### src/rtl/keypad_intf.sv
// 4x3 matrix keypad scanner with whole-scan debouncing.
// Rows are driven one at a time; a key is accepted after DEBOUNCE_SCANS identical scans.
module keypad_intf #(
   parameter int DEBOUNCE_SCANS = 2
) (
   input  logic       clk_10hz_i,
   input  logic       rst_i,
   output logic [3:0] row_o,
   input  logic [2:0] col_i,
   output logic [3:0] key_code_o,
   output logic       key_valid_o,
   output logic       key_held_o
);

   localparam logic [3:0] DEB = 4'(DEBOUNCE_SCANS);

   typedef enum logic [1:0] {IDLE, CONFIRM, HELD, RELEASE} state_t;

   state_t     state;
   logic [1:0] r;
   logic [3:0] cnt;
   logic [3:0] cand;
   logic [1:0] acc_cnt;
   logic [3:0] acc_code;

   logic [1:0] row_cnt;
   logic       row_hit;
   logic [1:0] row_col;
   logic [3:0] row_code;
   logic [2:0] sum_cnt;
   logic [1:0] scan_cnt;
   logic [3:0] scan_code;
   logic       scan_end;
   logic [1:0] r_next;

   function automatic logic [3:0] map_code(input logic [1:0] row, input logic [1:0] col);
      logic [3:0] code;
      code = 4'd0;
      case (row)
         2'd0: code = 4'd1 + {2'b00, col};
         2'd1: code = 4'd4 + {2'b00, col};
         2'd2: code = 4'd7 + {2'b00, col};
         default: begin
            case (col)
               2'd0:    code = 4'd10;
               2'd1:    code = 4'd0;
               default: code = 4'd11;
            endcase
         end
      endcase
      return code;
   endfunction

   // Per-row contribution merged into the running scan result; the last low
   // position in scan order (row, then left-to-right) supplies the code.
   always_comb begin
      row_cnt   = {1'b0, ~col_i[0]} + {1'b0, ~col_i[1]} + {1'b0, ~col_i[2]};
      row_hit   = ~&col_i;
      row_col   = 2'd0;
      if (!col_i[2])
         row_col = 2'd2;
      else if (!col_i[1])
         row_col = 2'd1;
      row_code  = map_code(r, row_col);
      sum_cnt   = {1'b0, acc_cnt} + {1'b0, row_cnt};
      scan_cnt  = (sum_cnt >= 3'd2) ? 2'd2 : sum_cnt[1:0];
      scan_code = row_hit ? row_code : acc_code;
      scan_end  = (r == 2'd3);
      r_next    = r + 2'd1;
   end

   always_ff @(posedge clk_10hz_i or negedge rst_i) begin
      if (!rst_i) begin
         r        <= 2'd0;
         row_o    <= 4'b1110;
         acc_cnt  <= 2'd0;
         acc_code <= 4'd0;
      end else begin
         r     <= r_next;
         row_o <= ~(4'b0001 << r_next);
         if (scan_end) begin
            acc_cnt  <= 2'd0;
            acc_code <= 4'd0;
         end else begin
            acc_cnt  <= scan_cnt;
            acc_code <= scan_code;
         end
      end
   end

   // Debounce FSM: only acts on the classification produced at scan end.
   always_ff @(posedge clk_10hz_i or negedge rst_i) begin
      if (!rst_i) begin
         state       <= IDLE;
         cnt         <= 4'd0;
         cand        <= 4'd0;
         key_code_o  <= 4'd0;
         key_valid_o <= 1'b0;
         key_held_o  <= 1'b0;
      end else begin
         key_valid_o <= 1'b0;
         if (scan_end) begin
            case (state)
               IDLE: begin
                  if (scan_cnt == 2'd1) begin
                     state <= CONFIRM;
                     cand  <= scan_code;
                     cnt   <= 4'd1;
                  end
               end
               CONFIRM: begin
                  if (scan_cnt == 2'd1 && scan_code == cand) begin
                     if (cnt + 4'd1 == DEB) begin
                        state       <= HELD;
                        cnt         <= 4'd0;
                        key_code_o  <= cand;
                        key_valid_o <= 1'b1;
                        key_held_o  <= 1'b1;
                     end else begin
                        cnt <= cnt + 4'd1;
                     end
                  end else begin
                     state <= IDLE;
                     cnt   <= 4'd0;
                  end
               end
               HELD: begin
                  if (scan_cnt == 2'd0) begin
                     state <= RELEASE;
                     cnt   <= 4'd1;
                  end
               end
               default: begin
                  if (scan_cnt == 2'd0) begin
                     if (cnt + 4'd1 == DEB) begin
                        state      <= IDLE;
                        cnt        <= 4'd0;
                        key_held_o <= 1'b0;
                     end else begin
                        cnt <= cnt + 4'd1;
                     end
                  end else begin
                     state <= HELD;
                     cnt   <= 4'd0;
                  end
               end
            endcase
         end
      end
   end

endmodule
### config.mk
export PLATFORM = ihp-sg13g2
export DESIGN_NAME = keypad_intf
export DESIGN_NICKNAME = d
export VERILOG_FILES = /design/src/rtl/keypad_intf.sv
export SDC_FILE = /design/constraint.sdc
export NUM_CORES = 1
export LEC_CHECK = 0
export ABC_AREA = 1
export BUFFER_PORTS_ARGS = -buffer_cell sg13g2_buf_2
export CORE_MARGIN = 20
export CORE_UTILIZATION = 24
export DETAILED_ROUTE_END_ITERATION = 16
export SKIP_CTS_REPAIR_TIMING = 1
export SLEW_MARGIN = 20
export SYNTH_ARGS = -nofsm -noshare
export SYNTH_HDL_FRONTEND = slang
export SYNTH_SLANG_ARGS = --single-unit
### constraint.sdc
create_clock -name clk_10hz_i -period 1.51 [get_ports clk_10hz_i]
set_input_delay 0.0755 -clock clk_10hz_i [delete_from_list [all_inputs] [get_ports clk_10hz_i]]
set_output_delay 0.0755 -clock clk_10hz_i [all_outputs]
set_load 0.1 [all_outputs]
# Yosys cells after proc, flatten, opt, wreduce, memory -nomap -nowiden
# Index checks and enable logic that the tools add are counted.
# word_totals
reg_bits	28
wordCells	82
# op_classes
muxes	30
bitwise	5
n_addsub	8
eq_ne	14
reduce_logical	13
shifts	1
magnitude_cmp	1
# ops
cell	count
2-to-1 mux 4 bit	7
one-hot mux 4 bit (3 select lines)	2
2-to-1 mux 2 bit	9
AND reduction 5 bit	2
2-to-1 mux 1 bit	9
AND reduction 3 bit	3
adder 3 x 2 -> 4 bit (first input constant)	2
equality test 2 x 1 -> 1 bit (second input constant)	4
logical NOT 2 bit	4
one-hot mux 4 bit (2 select lines)	1
equality test 2 bit (second input constant)	3
!= test 2 bit (second input constant)	3
one-hot mux 2 bit (3 select lines)	1
!= test 5 x 2 -> 1 bit (second input constant)	1
adder 4 x 1 -> 4 bit (second input constant)	1
equality test 4 x 2 -> 1 bit (second input constant)	1
equality test 4 bit	1
NOT 1 bit	4
NOT 4 bit	1
AND reduction 4 bit	1
left shift 1 x 2 -> 4 bit (first input constant)	1
adder 1 x 2 -> 3 bit (first input constant)	1
adder 2 x 2 -> 3 bit	1
>= comparator 3 x 2 -> 1 bit (second input constant)	1
other kinds (8)	8

# Logic depth before layout (Yosys ltp)
# Gate-level depths: netlist (run 1).
# logic_depth
ltp_word	11
ltp_mapped	14
depth_no_buf	14

# Least setup slack after synthesis (run 1)
# Ideal clock, no wire load.
# synth_timing
path_kind	reg2reg
from	register r[0]
to	register key_code_o[0]
slack_ps	268
path_buffers	0
t_arrival_ps	1120
t_required_ps	1388
synth_period_minus_slack_ps	1242
stages_incl_launch_ff	14
cell_sequence	dfrbpq_1 nand2_2 inv_2 nand2_1 nand2_1 nand2_1 nand3_1 nand2_1 nor2_1 nand3_1 inv_2 nand2_2 nand2_1 o21ai_1
# synth_via
elab_chain_len	6
word_cells_on_any_way	9
cone_classes	4 x eq/ne; 2 x mux; 3 x reduce/logical
# synth_lines
element	line_no	rtl
start: declaration	20	logic [1:0] r;
start signal: assignment	79	r <= r_next;
equality test 2 bit (tied with other cells)	39	case (row)
one-hot mux 4 bit (3 select lines)	39	
2-to-1 mux 4 bit	67	scan_code = row_hit ? row_code : acc_code;
equality test 4 bit	112	if (scan_cnt == 2'd1 && scan_code == cand) begin
logical AND 1 bit	112	
AND reduction 4 bit (no source line) (*)	-	
end signal: assignment	116	key_code_o <= cand;
end: declaration	10	output logic [3:0] key_code_o,
# Mark *: on every way between the ends. The rest lies on a longest branch, timed or not.
# A chain may end at the register's enable or synchronous reset.

# Worst setup path after layout (run 1)
# layout_timing
from	register acc_cnt[0]
to	register key_code_o[3]
# layout_via
elab_chain_len	6
# layout_lines
element	line_no	rtl
start: declaration	23	logic [1:0] acc_cnt;
start signal: assignment	85	acc_cnt <= scan_cnt;
adder 2 x 2 -> 3 bit (*)	65	sum_cnt = {1'b0, acc_cnt} + {1'b0, row_cnt};
>= comparator 3 x 2 -> 1 bit	66	scan_cnt = (sum_cnt >= 3'd2) ? 2'd2 : sum_cnt[1:0];
2-to-1 mux 2 bit (*)	66	
equality test 2 x 1 -> 1 bit (*)	112	
logical AND 1 bit (*)	112	
AND reduction 4 bit (no source line) (*)	-	
# Marked as above.

==> results_tabular.tex, run 1 <==
\begin{tabular}{lr}
\hline
Metric & Value \\
\hline
\multicolumn{2}{l}{\textbf{Routing}} \\
Drt pass-1 iters & 3 \\
Top metal layer carrying routed signals & Metal4 \\
Routed length on Metal4 & 23 µm \\
Iteration-0 DRC count of the detailed router & 23 \\
Metal3 wire len & 1737 µm \\
DRC violation count after routing & 0 \\
Vias per cell & between 5 and 6 \\
Mean routed wirelength per cell & 19.51 µm \\
Routed via count & 1160 \\
Drt total wl & 4137 µm \\
Final ANT Viol Nets & 0 \\
Metal2 Wirelength & 2375 µm \\
\multicolumn{2}{l}{\textbf{Clocking}} \\
Number of buffers added by the clock tree synthesis step & 5 \\
Worst-path clk slew & $\sim$0.050 ns \\
Insertion delay to the later sink of the worst-skew pair & 0.19 ns \\
Number of buffers between clock root and the deepest sink & 2 \\
CTS Root Cell & sg13g2\_buf\_4 \\
Clock Sink Count & 28 \\
TritonCTS clock tree & done \\
CTS H-Tree Depth & 2 \\
\multicolumn{2}{l}{\textbf{STA}} \\
Final Max Slew Viols & 0 \\
Slew margin rel. & between 80\% and 90\% \\
Max Clock Skew & 0.003940 ns \\
Final count of negative-setup-slack endpoints & 0 \\
Pins over their fanout limit & 0 \\
Post-layout min period & between 1 and 1.5 ns \\
Final Hold Viols & 0 \\
Share of the cycle needed by the critical path after routing & between 80\% and 90\% \\
Worst Max-Slew Pin Slew & 0.3502 ns \\
Timing-limited maximum frequency & approximately 740 MHz \\
Final Worst Setup Slack & 0.1575 ns \\
\multicolumn{2}{l}{\textbf{Floorplan}} \\
Area of the die & 20680 µm² \\
Number of placed I/O pins & 15 \\
Overall die height & roughly 140 µm \\
Initial standard-cell utilization of the core & 25.49\% \\
Die width & approximately 140 µm \\
Tapcells & 0 \\
Placement row count & 26 \\
Core area & 10140 µm² \\
\multicolumn{2}{l}{\textbf{Setup path}} \\
Nature of the critical path endpoint & register \\
Largest fanout on the critical path & 8 \\
Ordered list of cells on the worst path & xor2\_1, o21ai\_1, nor2\_1, nand2\_2, nor2\_1, nand3\_1, buf\_4, inv\_2, nand2\_2, buf\_4, o21ai\_1 \\
Worst endpoint data arrival time & about 1.4 ns \\
Worst Setup Start Kind & register \\
Master of the slowest instance on the critical path & sg13g2\_dfrbpq\_1 \\
Maximum single-stage delay on the critical path & around 0.22 ns \\
Depth of the most critical reg-to-reg path & 11 \\
Required time of the critical path & 1.58 ns \\
Worst path depth & 11 \\
CP Class & reg -> reg \\
Gate family responsible for the most delay along the worst path & simple AND/OR/NAND/NOR gates \\
Critical path buffers and inverters & 3 \\
\multicolumn{2}{l}{\textbf{Final layout}} \\
Syn-to-layout area delta & 12.28\% \\
Diodes inserted & 0 \\
Non-filler cells in the finished layout & 212 \\
Most used cells in the layout excluding fill and tap cells & sg13g2\_nand2\_1 (49), sg13g2\_dfrbpq\_1 (27), sg13g2\_inv\_1 (21) \\
Layout net count & approximately 220 \\
Most frequent standard cell in the layout excluding fill and tap cells & sg13g2\_nand2\_1 \\
Core occupancy in the finished layout & 28.62\% \\
Proportion of layout cells with a drive suffix above 1 & 16.51\% \\
\multicolumn{2}{l}{\textbf{GRT}} \\
Wire length of the first global-routing pass & just under 7000 µm \\
Antenna violations before repair & 0 \\
Total global routing track utilization & roughly 3\% \\
Vias in the first global route & $\sim$1.2k \\
Total congestion overflow after global routing & 0 \\
Pin count of the biggest net entering global routing & 9 \\
\multicolumn{2}{l}{\textbf{Placement}} \\
Count of input and output buffers & 14 \\
Setup WS pre-CTS & $\sim$0.11 ns \\
Placed insts & between 200 and 250 \\
Final weighted congestion in routability-driven placement & 0.4607 \\
Post-DP HPWL & 3288 µm \\
\multicolumn{2}{l}{\textbf{Yosys}} \\
Total of flip-flops plus latches after synthesis & 28 \\
Cells after Synth & 180 \\
Combinational family with the most area after synthesis & simple AND/OR/NAND/NOR gates \\
Synthesis Warnings & 1 \\
Post-synth net total & 185 \\
Fraction of the mapped netlist area in simple logic gates & between 30\% and 40\% \\
Netlist cell types & 19 \\
Post-synthesis mux area share & 0\% \\
Fraction of the mapped netlist area in compound gates & between 7 and 8\% \\
Total standard cell area after synthesis & $\sim$2600 µm² \\
Fraction of the yosys area taken by sequential cells & 53.05\% \\
Area share of xor/xnor cells in the synthesized design & 1.684\% \\
Syn\_area\_per\_cell & approximately 14 µm² \\
\multicolumn{2}{l}{\textbf{Power}} \\
Largest vdd supply drop & 3.112 mV \\
Total power per unit cell area & 557.3 nW/µm² \\
Leakage dissipation & 459.9 nW \\
PnR Total Power & 1.618 mW \\
\multicolumn{2}{l}{\textbf{Flow run}} \\
Number of max-cap violations & 0 \\
\multicolumn{2}{l}{\textbf{Min path}} \\
Worst min-delay path category & in -> async \\
\multicolumn{2}{l}{\textbf{Run status}} \\
Result of the run & finished, final reports clean \\
\hline
\end{tabular}
path summary, 6_finish.rpt:
check / slack, ns / to / from
setup / recovery: 0.16 / key_code_o[3]$_DFFE_PN0P_ / acc_cnt[0]$_DFF_PN0_
hold / removal: 0.07 / key_held_o$_DFFE_PN0P_ / rst_i
setup reg to reg: 0.16 / key_code_o[3]$_DFFE_PN0P_ / acc_cnt[0]$_DFF_PN0_
hold reg to reg: 0.29 / key_code_o[2]$_DFFE_PN0P_ / key_code_o[2]$_DFFE_PN0P_
max in group asynchronous: 1.12 / r[1]$_DFF_PN0_ / rst_i
min in group clk_10hz_i: 0.18 / acc_cnt[0]$_DFF_PN0_ / col_i[1]
logic make-up after synthesis:
| logic type | after synthesis |
|---|---|
| AO/OA/AOI/OAI | 20 |
| buffers and inverters | 24 |
| XOR/XNOR | 3 |
| AND/OR/NAND/NOR | 105 |
| flip-flops | 28 |
synth_stat cells:
cell / n / area [µm²]
sg13g2_nand4_1: 1 / 10.89
sg13g2_nand2_2: 6 / 65.32
sg13g2_nor2_1: 20 / 145.2
sg13g2_nand2_1: 51 / 370.1
sg13g2_dfrbpq_1: 28 / 1372
sg13g2_nor3_1: 3 / 27.22
sg13g2_xnor2_1: 2 / 29.03
sg13g2_inv_1: 21 / 114.3
sg13g2_a21oi_1: 8 / 72.58
sg13g2_nor4_2: 1 / 21.77
sg13g2_and2_1: 1 / 9.072
sg13g2_xor2_1: 1 / 14.52
sg13g2_nor4_1: 1 / 10.89
sg13g2_nor2_2: 1 / 10.89
sg13g2_nand2b_1: 1 / 9.072
sg13g2_nand3_1: 16 / 145.2
sg13g2_nor2b_1: 3 / 27.22
sg13g2_inv_2: 3 / 21.77
sg13g2_o21ai_1: 12 / 108.9
registers in the layout, summed over array words and instances (netlist names):
register	count
cnt	4
acc_cnt	2
r	2
acc_code	4
state	2
row_o	4
key_valid_o	1
key_held_o	1
key_code_o	4
cand	4
layer usage:
metal | vias up | GRT usage [%]
Metal5 | - | 0
Metal1 | 657 | -
Metal4 | 0 | 0
Metal2 | 499 | 7.853
Metal3 | 4 | 4.585
power breakdown:
group          internal, mW  switching [mW]  total, mW
clock network         0.122           0.146      0.269
logic                0.0735           0.123      0.197
registers              1.10          0.0487       1.15
total                  1.30           0.318       1.62
worst register-to-register path, stage by stage (launching register included):
cell	delay (ns)
sg13g2_dfrbpq_1	0.22
sg13g2_xor2_1	0.17
sg13g2_o21ai_1	0.09
sg13g2_nor2_1	0.11
sg13g2_nand2_2	0.11
sg13g2_nor2_1	0.08
sg13g2_nand3_1	0.09
sg13g2_buf_4	0.10
sg13g2_inv_2	0.03
sg13g2_nand2_2	0.06
sg13g2_buf_4	0.10
sg13g2_o21ai_1	0.08
area by class of cell:
cell class | instances | area (µm²)
Clock buffer | 5 | 72.58
Fill cell | 705 | 7239
Inverter | 24 | 136.1
Multi-Input combinational cell | 128 | 1085
Sequential cell | 28 | 1374
Timing Repair Buffer | 27 | 235.9
through the flow:
| stage | hold WS [ns] | area (µm²) | setup TNS [ns] |
|---|---|---|---|
| final | 0.07293 | 2903 | 0 |
| after global routing | 0.07326 | 2903 | -0.02739 |
| after CTS | 0.07291 | 2865 | 0 |
| after detailed placement | 0.2800 | 2792 | 0 |
| after global placement | 0.2783 | 2792 | 0 |
| after floorplan | 0.1725 | 2586 | 0 |
Note: power is estimated with default switching activity, not from simulation.
==> inputs of run 2 (changes only) <==
- CORE_UTILIZATION: 24 -> 45
- MAX_ROUTING_LAYER: default -> Metal4
- PLACE_DENSITY: default -> 0.65
==> results_tabular.tex, run 2 (synthesis results as in run 1) <==
\begin{tabular}{lr}
\hline
Metric & Value \\
\hline
\multicolumn{2}{l}{\textbf{Floorplan}} \\
Initial standard-cell utilization of the core & 47.77\% (was 25.49\%) \\
Number of placed I/O pins & 15 (unchanged) \\
Tapcells & 0 (unchanged) \\
Die width & 115.8 µm (was 143.8 µm) \\
Placement row count & 19 (was 26) \\
Area of the die & 13410 µm² (was 20680 µm²) \\
Overall die height & 115.8 µm (was 143.8 µm) \\
Core area & 5412 µm² (was 10140 µm²) \\
\multicolumn{2}{l}{\textbf{STA}} \\
Slew margin rel. & 85.99\% (was 86.03\%) \\
Timing-limited maximum frequency & 709.9 MHz (was 739.4 MHz) \\
Pins over their fanout limit & 0 (unchanged) \\
Worst hold slack & 0.1197 ns (was 0.07293 ns) \\
Final Max Slew Viols & 0 (unchanged) \\
Max Clock Skew & 0.004048 ns (was 0.003940 ns) \\
Final setup TNS & 0 ns (unchanged) \\
Final Hold Viols & 0 (unchanged) \\
Final Worst Setup Slack & 0.1013 ns (was 0.1575 ns) \\
Final count of negative-setup-slack endpoints & 0 (unchanged) \\
Worst Max-Slew Pin Slew & 0.3513 ns (was 0.3502 ns) \\
Share of the cycle needed by the critical path after routing & 93.29\% (was 89.57\%) \\
Post-layout min period & 1.409 ns (was 1.353 ns) \\
\multicolumn{2}{l}{\textbf{Clocking}} \\
Clock Sink Count & 28 (unchanged) \\
Worst-path clk slew & 0.05 ns (about the same) \\
Insertion delay to the later sink of the worst-skew pair & 0.20 ns (was 0.19 ns) \\
Number of buffers between clock root and the deepest sink & 2 (unchanged) \\
CTS H-Tree Depth & 2 (unchanged) \\
TritonCTS clock tree & done (unchanged) \\
CTS Root Cell & sg13g2\_buf\_4 (unchanged) \\
Number of buffers added by the clock tree synthesis step & 5 (unchanged) \\
\multicolumn{2}{l}{\textbf{Setup path}} \\
Nature of the critical path endpoint & register (unchanged) \\
Worst Setup Start Kind & register (unchanged) \\
Most frequent cell on the critical path & sg13g2\_nand2\_1 \\
Worst endpoint data arrival time & 1.49 ns (was 1.42 ns) \\
Required time of the critical path & 1.59 ns (was 1.58 ns) \\
Largest fanout on the critical path & 4 (was 8) \\
Critical path buffers and inverters & 2 (was 3) \\
Worst path depth & 10 (was 11) \\
CP Class & reg -> reg (unchanged) \\
Master of the slowest instance on the critical path & sg13g2\_dfrbpq\_1 (unchanged) \\
Ordered list of cells on the worst path & xor2\_1, buf\_1, nand4\_1, a21oi\_1, nand2\_2, inv\_1, nand2\_1, nand2\_2, nand2\_1, nand2\_1 (was xor2\_1, o21ai\_1, nor2\_1, nand2\_2, nor2\_1, nand3\_1, buf\_4, inv\_2, nand2\_2, buf\_4, o21ai\_1) \\
Depth of the most critical reg-to-reg path & 10 (was 11) \\
Maximum single-stage delay on the critical path & 0.22 ns (about the same) \\
Gate family responsible for the most delay along the worst path & simple AND/OR/NAND/NOR gates (unchanged) \\
\multicolumn{2}{l}{\textbf{GRT}} \\
Total congestion overflow after global routing & 0 (unchanged) \\
Busiest grt layer & Metal2 (unchanged) \\
Vias in the first global route & 1204 (was 1179) \\
Routing usage on Metal3 & 6.719\% (was 4.585\%) \\
Pin count of the biggest net entering global routing & 9 (unchanged) \\
Wire length of the first global-routing pass & 7027 µm (was 6890 µm) \\
Antenna violations before repair & 0 (unchanged) \\
Total global routing track utilization & 6.356\% (was 3.013\%) \\
Metal4 global-route usage & 0\% (unchanged) \\
Metal2 Resource Use GR & 12.22\% (was 7.853\%) \\
\multicolumn{2}{l}{\textbf{Routing}} \\
Routed via count & 1183 (was 1160) \\
Mean routed wirelength per cell & 19.63 µm (was 19.51 µm) \\
Drt total wl & 4103 µm (was 4137 µm) \\
Final ANT Viol Nets & 0 (unchanged) \\
Vias per cell & 5.660 (was 5.472) \\
DRC violation count after routing & 0 (unchanged) \\
Drt pass-1 iters & 4 (was 3) \\
Iteration-0 DRC count of the detailed router & 35 (was 23) \\
\multicolumn{2}{l}{\textbf{Placement}} \\
Placed insts & 203 (was 204) \\
Setup WS pre-CTS & 0.1417 ns (was 0.1117 ns) \\
Post-DP HPWL & 3079 µm (was 3288 µm) \\
Count of input and output buffers & 14 (unchanged) \\
Final weighted congestion in routability-driven placement & 0.5859 (was 0.4607) \\
Placed instance area & 2781 µm² (was 2792 µm²) \\
\multicolumn{2}{l}{\textbf{Run status}} \\
Result of the run & finished, final reports clean (unchanged) \\
\multicolumn{2}{l}{\textbf{Final layout}} \\
Number of fillers in the final layout & 328 (was 705) \\
Core occupancy in the finished layout & 53.47\% (was 28.62\%) \\
Non-filler cells in the finished layout & 209 (was 212) \\
Syn-to-layout area delta & 11.93\% (was 12.28\%) \\
Layout net count & 216 (was 219) \\
Diodes inserted & 0 (unchanged) \\
Finished Cell Area & 2894 µm² (was 2903 µm²) \\
Most used cells in the layout excluding fill and tap cells & sg13g2\_nand2\_1 (46), sg13g2\_dfrbpq\_1 (26), sg13g2\_inv\_1 (21) (was sg13g2\_nand2\_1 (49), sg13g2\_dfrbpq\_1 (27), sg13g2\_inv\_1 (21)) \\
Most frequent standard cell in the layout excluding fill and tap cells & sg13g2\_nand2\_1 (unchanged) \\
Proportion of layout cells with a drive suffix above 1 & 19.62\% (was 16.51\%) \\
\multicolumn{2}{l}{\textbf{Min path}} \\
Worst min-delay path category & in -> async (unchanged) \\
\multicolumn{2}{l}{\textbf{Power}} \\
Largest vdd supply drop & 3.271 mV (was 3.112 mV) \\
Total power per unit cell area & 560.6 nW/µm² (was 557.3 nW/µm²) \\
Leakage dissipation & 166.5 nW (was 459.9 nW) \\
PnR Total Power & 1.622 mW (was 1.618 mW) \\
\multicolumn{2}{l}{\textbf{Flow run}} \\
Number of max-cap violations & 0 (unchanged) \\
\hline
\end{tabular}
-- run 2: layout make-up --
class / instances / area (µm²) / share of cell area (%)
multi-input combinational: 128 / 1100 / 37.99
timing repair buffer: 24 / 210.5 / 7.273
clock buffer: 5 / 72.58 / 2.508
sequential: 28 / 1375 / 47.52
inverter: 24 / 136.1 / 4.702
-- run 2: final timing paths --
path                                 startpoint               endpoint  slack [ns]
max in group asynchronous                 rst_i  acc_code[1]$_DFF_PN0_        0.95
min reg2reg                      r[1]$_DFF_PN0_     row_o[1]$_DFF_PN1_        0.28
min in group clk_10hz_i                col_i[1]   acc_cnt[1]$_DFF_PN0_        0.17
max reg2reg                acc_cnt[0]$_DFF_PN0_   state[0]$_DFFE_PN0P_        0.10
min                                       rst_i   state[0]$_DFFE_PN0P_        0.12
max                        acc_cnt[0]$_DFF_PN0_   state[0]$_DFFE_PN0P_        0.10
-- run 2: power breakdown --
| part | total (mW) | switching [mW] | internal (mW) |
|---|---|---|---|
| clock | 0.273 | 0.150 | 0.123 |
| sequential | 1.15 | 0.0468 | 1.10 |
| combinational | 0.199 | 0.126 | 0.0732 |
-- run 2: routing by layer --
| metal | wire length, µm | vias up |
|---|---|---|
| Metal1 | - | 657 |
| Metal2 | 2363 | 512 |
| Metal3 | 1659 | 14 |
| Metal4 | 79 | 0 |
| Metal5 | 0 | - |
==> inputs of run 3 (changes only) <==
- CELL_PAD_IN_SITES_DETAIL_PLACEMENT: default -> 1
- CELL_PAD_IN_SITES_GLOBAL_PLACEMENT: default -> 1
- CORE_ASPECT_RATIO: default -> 1.1
- PLACE_DENSITY: 0.65 -> default
- PLACE_DENSITY_LB_ADDON: default -> 0.1
==> results_tabular.tex, run 3 (synthesis results as in run 1) <==
\begin{tabular}{lr}
\hline
Metric & Value \\
\hline
\multicolumn{2}{l}{\textbf{Setup path}} \\
Maximum single-stage delay on the critical path & 0.22 ns (about the same) \\
Largest fanout on the critical path & 7 (was 4) \\
Most frequent cell on the critical path & sg13g2\_nand3\_1 (was sg13g2\_nand2\_1) \\
Critical path buffers and inverters & 3 (was 2) \\
Required time of the critical path & 1.57 ns (was 1.59 ns) \\
Gate family responsible for the most delay along the worst path & simple AND/OR/NAND/NOR gates (unchanged) \\
Worst endpoint data arrival time & 1.45 ns (was 1.49 ns) \\
Worst Setup Start Kind & register (unchanged) \\
CP Class & reg -> reg (unchanged) \\
Master of the slowest instance on the critical path & sg13g2\_dfrbpq\_2 (was sg13g2\_dfrbpq\_1) \\
Ordered list of cells on the worst path & inv\_1, nand2\_2, nand2\_1, nand3\_1, nand3\_1, nand2\_1, nor2\_1, nand3\_1, inv\_2, nand2\_2, buf\_2, o21ai\_1 (was xor2\_1, buf\_1, nand4\_1, a21oi\_1, nand2\_2, inv\_1, nand2\_1, nand2\_2, nand2\_1, nand2\_1) \\
Nature of the critical path endpoint & register (unchanged) \\
\multicolumn{2}{l}{\textbf{Routing}} \\
Drt total wl & 4840 µm (was 4103 µm) \\
Mean routed wirelength per cell & 22.20 µm (was 19.63 µm) \\
Drt pass-1 iters & 4 (unchanged) \\
Vias per cell & 5.844 (was 5.660) \\
Metal2 Wirelength & 2933 µm (was 2363 µm) \\
Top metal layer carrying routed signals & Metal4 (unchanged) \\
DRC violation count after routing & 0 (unchanged) \\
Routed length on Metal4 & 89 µm (was 79 µm) \\
Metal3 wire len & 1817 µm (was 1659 µm) \\
Iteration-0 DRC count of the detailed router & 93 (was 35) \\
Final ANT Viol Nets & 0 (unchanged) \\
Routed via count & 1274 (was 1183) \\
\multicolumn{2}{l}{\textbf{Floorplan}} \\
Overall die height & 119.5 µm (was 115.8 µm) \\
Area of the die & 13420 µm² (was 13410 µm²) \\
Initial standard-cell utilization of the core & 47.50\% (was 47.77\%) \\
Placement row count & 20 (was 19) \\
Die width & 112.3 µm (was 115.8 µm) \\
Number of placed I/O pins & 15 (unchanged) \\
Tapcells & 0 (unchanged) \\
Core area & 5443 µm² (was 5412 µm²) \\
\multicolumn{2}{l}{\textbf{GRT}} \\
Pin count of the biggest net entering global routing & 9 (unchanged) \\
Vias in the first global route & 1303 (was 1204) \\
Wire length of the first global-routing pass & 7718 µm (was 7027 µm) \\
Total congestion overflow after global routing & 0 (unchanged) \\
Antenna violations before repair & 0 (unchanged) \\
Total global routing track utilization & 7.257\% (was 6.356\%) \\
\multicolumn{2}{l}{\textbf{STA}} \\
Pins over their fanout limit & 0 (unchanged) \\
Share of the cycle needed by the critical path after routing & 91.71\% (was 93.29\%) \\
Final setup TNS & 0 ns (unchanged) \\
Final Hold Viols & 0 (unchanged) \\
Worst Max-Slew Pin Slew & 0.2215 ns (was 0.3513 ns) \\
Slew margin rel. & 91.16\% (was 85.99\%) \\
Final count of negative-setup-slack endpoints & 0 (unchanged) \\
Final Worst Setup Slack & 0.1252 ns (was 0.1013 ns) \\
Post-layout min period & 1.385 ns (was 1.409 ns) \\
Timing-limited maximum frequency & 722.1 MHz (was 709.9 MHz) \\
Final Max Slew Viols & 0 (unchanged) \\
Max Clock Skew & 0.006412 ns (was 0.004048 ns) \\
\multicolumn{2}{l}{\textbf{Final layout}} \\
Diodes inserted & 0 (unchanged) \\
Most used cells in the layout excluding fill and tap cells & sg13g2\_nand2\_1 (46), sg13g2\_dfrbpq\_1 (26), sg13g2\_inv\_1 (21) (unchanged) \\
Footprint of the multi-input gates & 1100 µm² (unchanged) \\
Layout net count & 225 (was 216) \\
Sequential standard cell area & 1375 µm² (unchanged) \\
Number of fillers in the final layout & 395 (was 328) \\
Syn-to-layout area delta & 14.25\% (was 11.93\%) \\
Proportion of layout cells with a drive suffix above 1 & 18.81\% (was 19.62\%) \\
Core occupancy in the finished layout & 54.27\% (was 53.47\%) \\
Most frequent standard cell in the layout excluding fill and tap cells & sg13g2\_nand2\_1 (unchanged) \\
\multicolumn{2}{l}{\textbf{Placement}} \\
Final weighted congestion in routability-driven placement & 0.5674 (was 0.5859) \\
Post-DP HPWL & 3711 µm (was 3079 µm) \\
Count of input and output buffers & 14 (unchanged) \\
Setup WS pre-CTS & 0.07274 ns (was 0.1417 ns) \\
\multicolumn{2}{l}{\textbf{Clocking}} \\
Number of buffers between clock root and the deepest sink & 2 (unchanged) \\
Insertion delay to the later sink of the worst-skew pair & 0.19 ns (was 0.20 ns) \\
TritonCTS clock tree & done (unchanged) \\
Worst-path clk slew & 0.05 ns (about the same) \\
CTS Root Cell & sg13g2\_buf\_4 (unchanged) \\
Number of buffers added by the clock tree synthesis step & 5 (unchanged) \\
Clock Sink Count & 28 (unchanged) \\
CTS H-Tree Depth & 2 (unchanged) \\
\multicolumn{2}{l}{\textbf{Power}} \\
Clock network fraction of design power & 16.5\% (was 16.8\%) \\
Total net switching power & 331.2 µW (was 323.2 µW) \\
Combinational share of power & 12.6\% (was 12.3\%) \\
Switching fraction of total power & 20.31\% (was 19.92\%) \\
Internal cell power & 1.300 mW (was 1.299 mW) \\
Leakage dissipation & 143.6 nW (was 166.5 nW) \\
PnR Total Power & 1.631 mW (was 1.622 mW) \\
Largest vdd supply drop & 3.482 mV (was 3.271 mV) \\
Register share of total power & 70.9\% (about the same) \\
Total power per unit cell area & 552.2 nW/µm² (was 560.6 nW/µm²) \\
\multicolumn{2}{l}{\textbf{Min path}} \\
Worst min-delay path category & in -> async (unchanged) \\
\multicolumn{2}{l}{\textbf{Run status}} \\
Result of the run & finished, final reports clean (unchanged) \\
\multicolumn{2}{l}{\textbf{Flow run}} \\
Number of max-cap violations & 0 (unchanged) \\
\hline
\end{tabular}
[run 3: changes by cell type in the layout (fill, tap and decap cells not counted), sizes merged]
cell  change
buf       +9
[run 3: per-stage QoR]
stage | cell area [µm²] | hold slack [ns] | instances
final | 2954 | 0.07950 | 218
after global routing | 2954 | 0.07113 | 218
after CTS | 2859 | 0.07426 | 209
after detailed placement | 2787 | 0.2819 | 204
after global placement | 2787 | 0.2798 | 204
after floorplan | 2586 | 0.1725 | 180
[run 3: worst paths after layout]
check                                     startpoint                         to  slack [ns]  cells after the start
min                                            rst_i         cnt[0]$_DFFE_PN0P_        0.08                      1
min reg2reg                key_code_o[1]$_DFFE_PN0P_  key_code_o[1]$_DFFE_PN0P_        0.30                      2
max                                   r[0]$_DFF_PN0_  key_code_o[2]$_DFFE_PN0P_        0.13                     12
max reg2reg                           r[0]$_DFF_PN0_  key_code_o[2]$_DFFE_PN0P_        0.13                     12
max in group asynchronous                      rst_i         row_o[3]$_DFF_PN1_        0.98                      3
min in group clk_10hz_i                     col_i[1]       acc_cnt[1]$_DFF_PN0_        0.16                      4
[run 3: worst register-to-register path, stage by stage (launching register included)]
cell and delay (ns):
sg13g2_dfrbpq_2 0.22, sg13g2_inv_1 0.09, sg13g2_nand2_2 0.07, sg13g2_nand2_1 0.05, sg13g2_nand3_1 0.17, sg13g2_nand3_1 0.07
sg13g2_nand2_1 0.07, sg13g2_nor2_1 0.07, sg13g2_nand3_1 0.12, sg13g2_inv_2 0.05, sg13g2_nand2_2 0.07, sg13g2_buf_2 0.12
sg13g2_o21ai_1 0.09
[run 3: area by class of cell]
| cell class | count | share of cell area, % |
|---|---|---|
| clock buffers | 5 | 2.457 |
| inverters | 24 | 4.607 |
| multi-input cells | 128 | 37.22 |
| flip-flops and latches | 28 | 46.56 |
| repair buffers | 33 | 9.152 |
[run 3: power groups by stage]
stage | combinational [mW] | sequential [mW] | clock (mW)
5_1_grt | 0.235 | 1.16 | 0.301
4_1_cts | 0.200 | 1.15 | 0.279
3_5_place_dp | 0.198 | 1.17 | 0
6_report | 0.205 | 1.16 | 0.269
2_1_floorplan | 0.136 | 1.16 | 0
3_3_place_gp | 0.190 | 1.16 | 0
[run 3: metal layers]
metal	GRT usage, %	vias up
Metal2	14.46	587
Metal4	0	0
Metal5	-	-
Metal3	7.300	18
Metal1	-	669
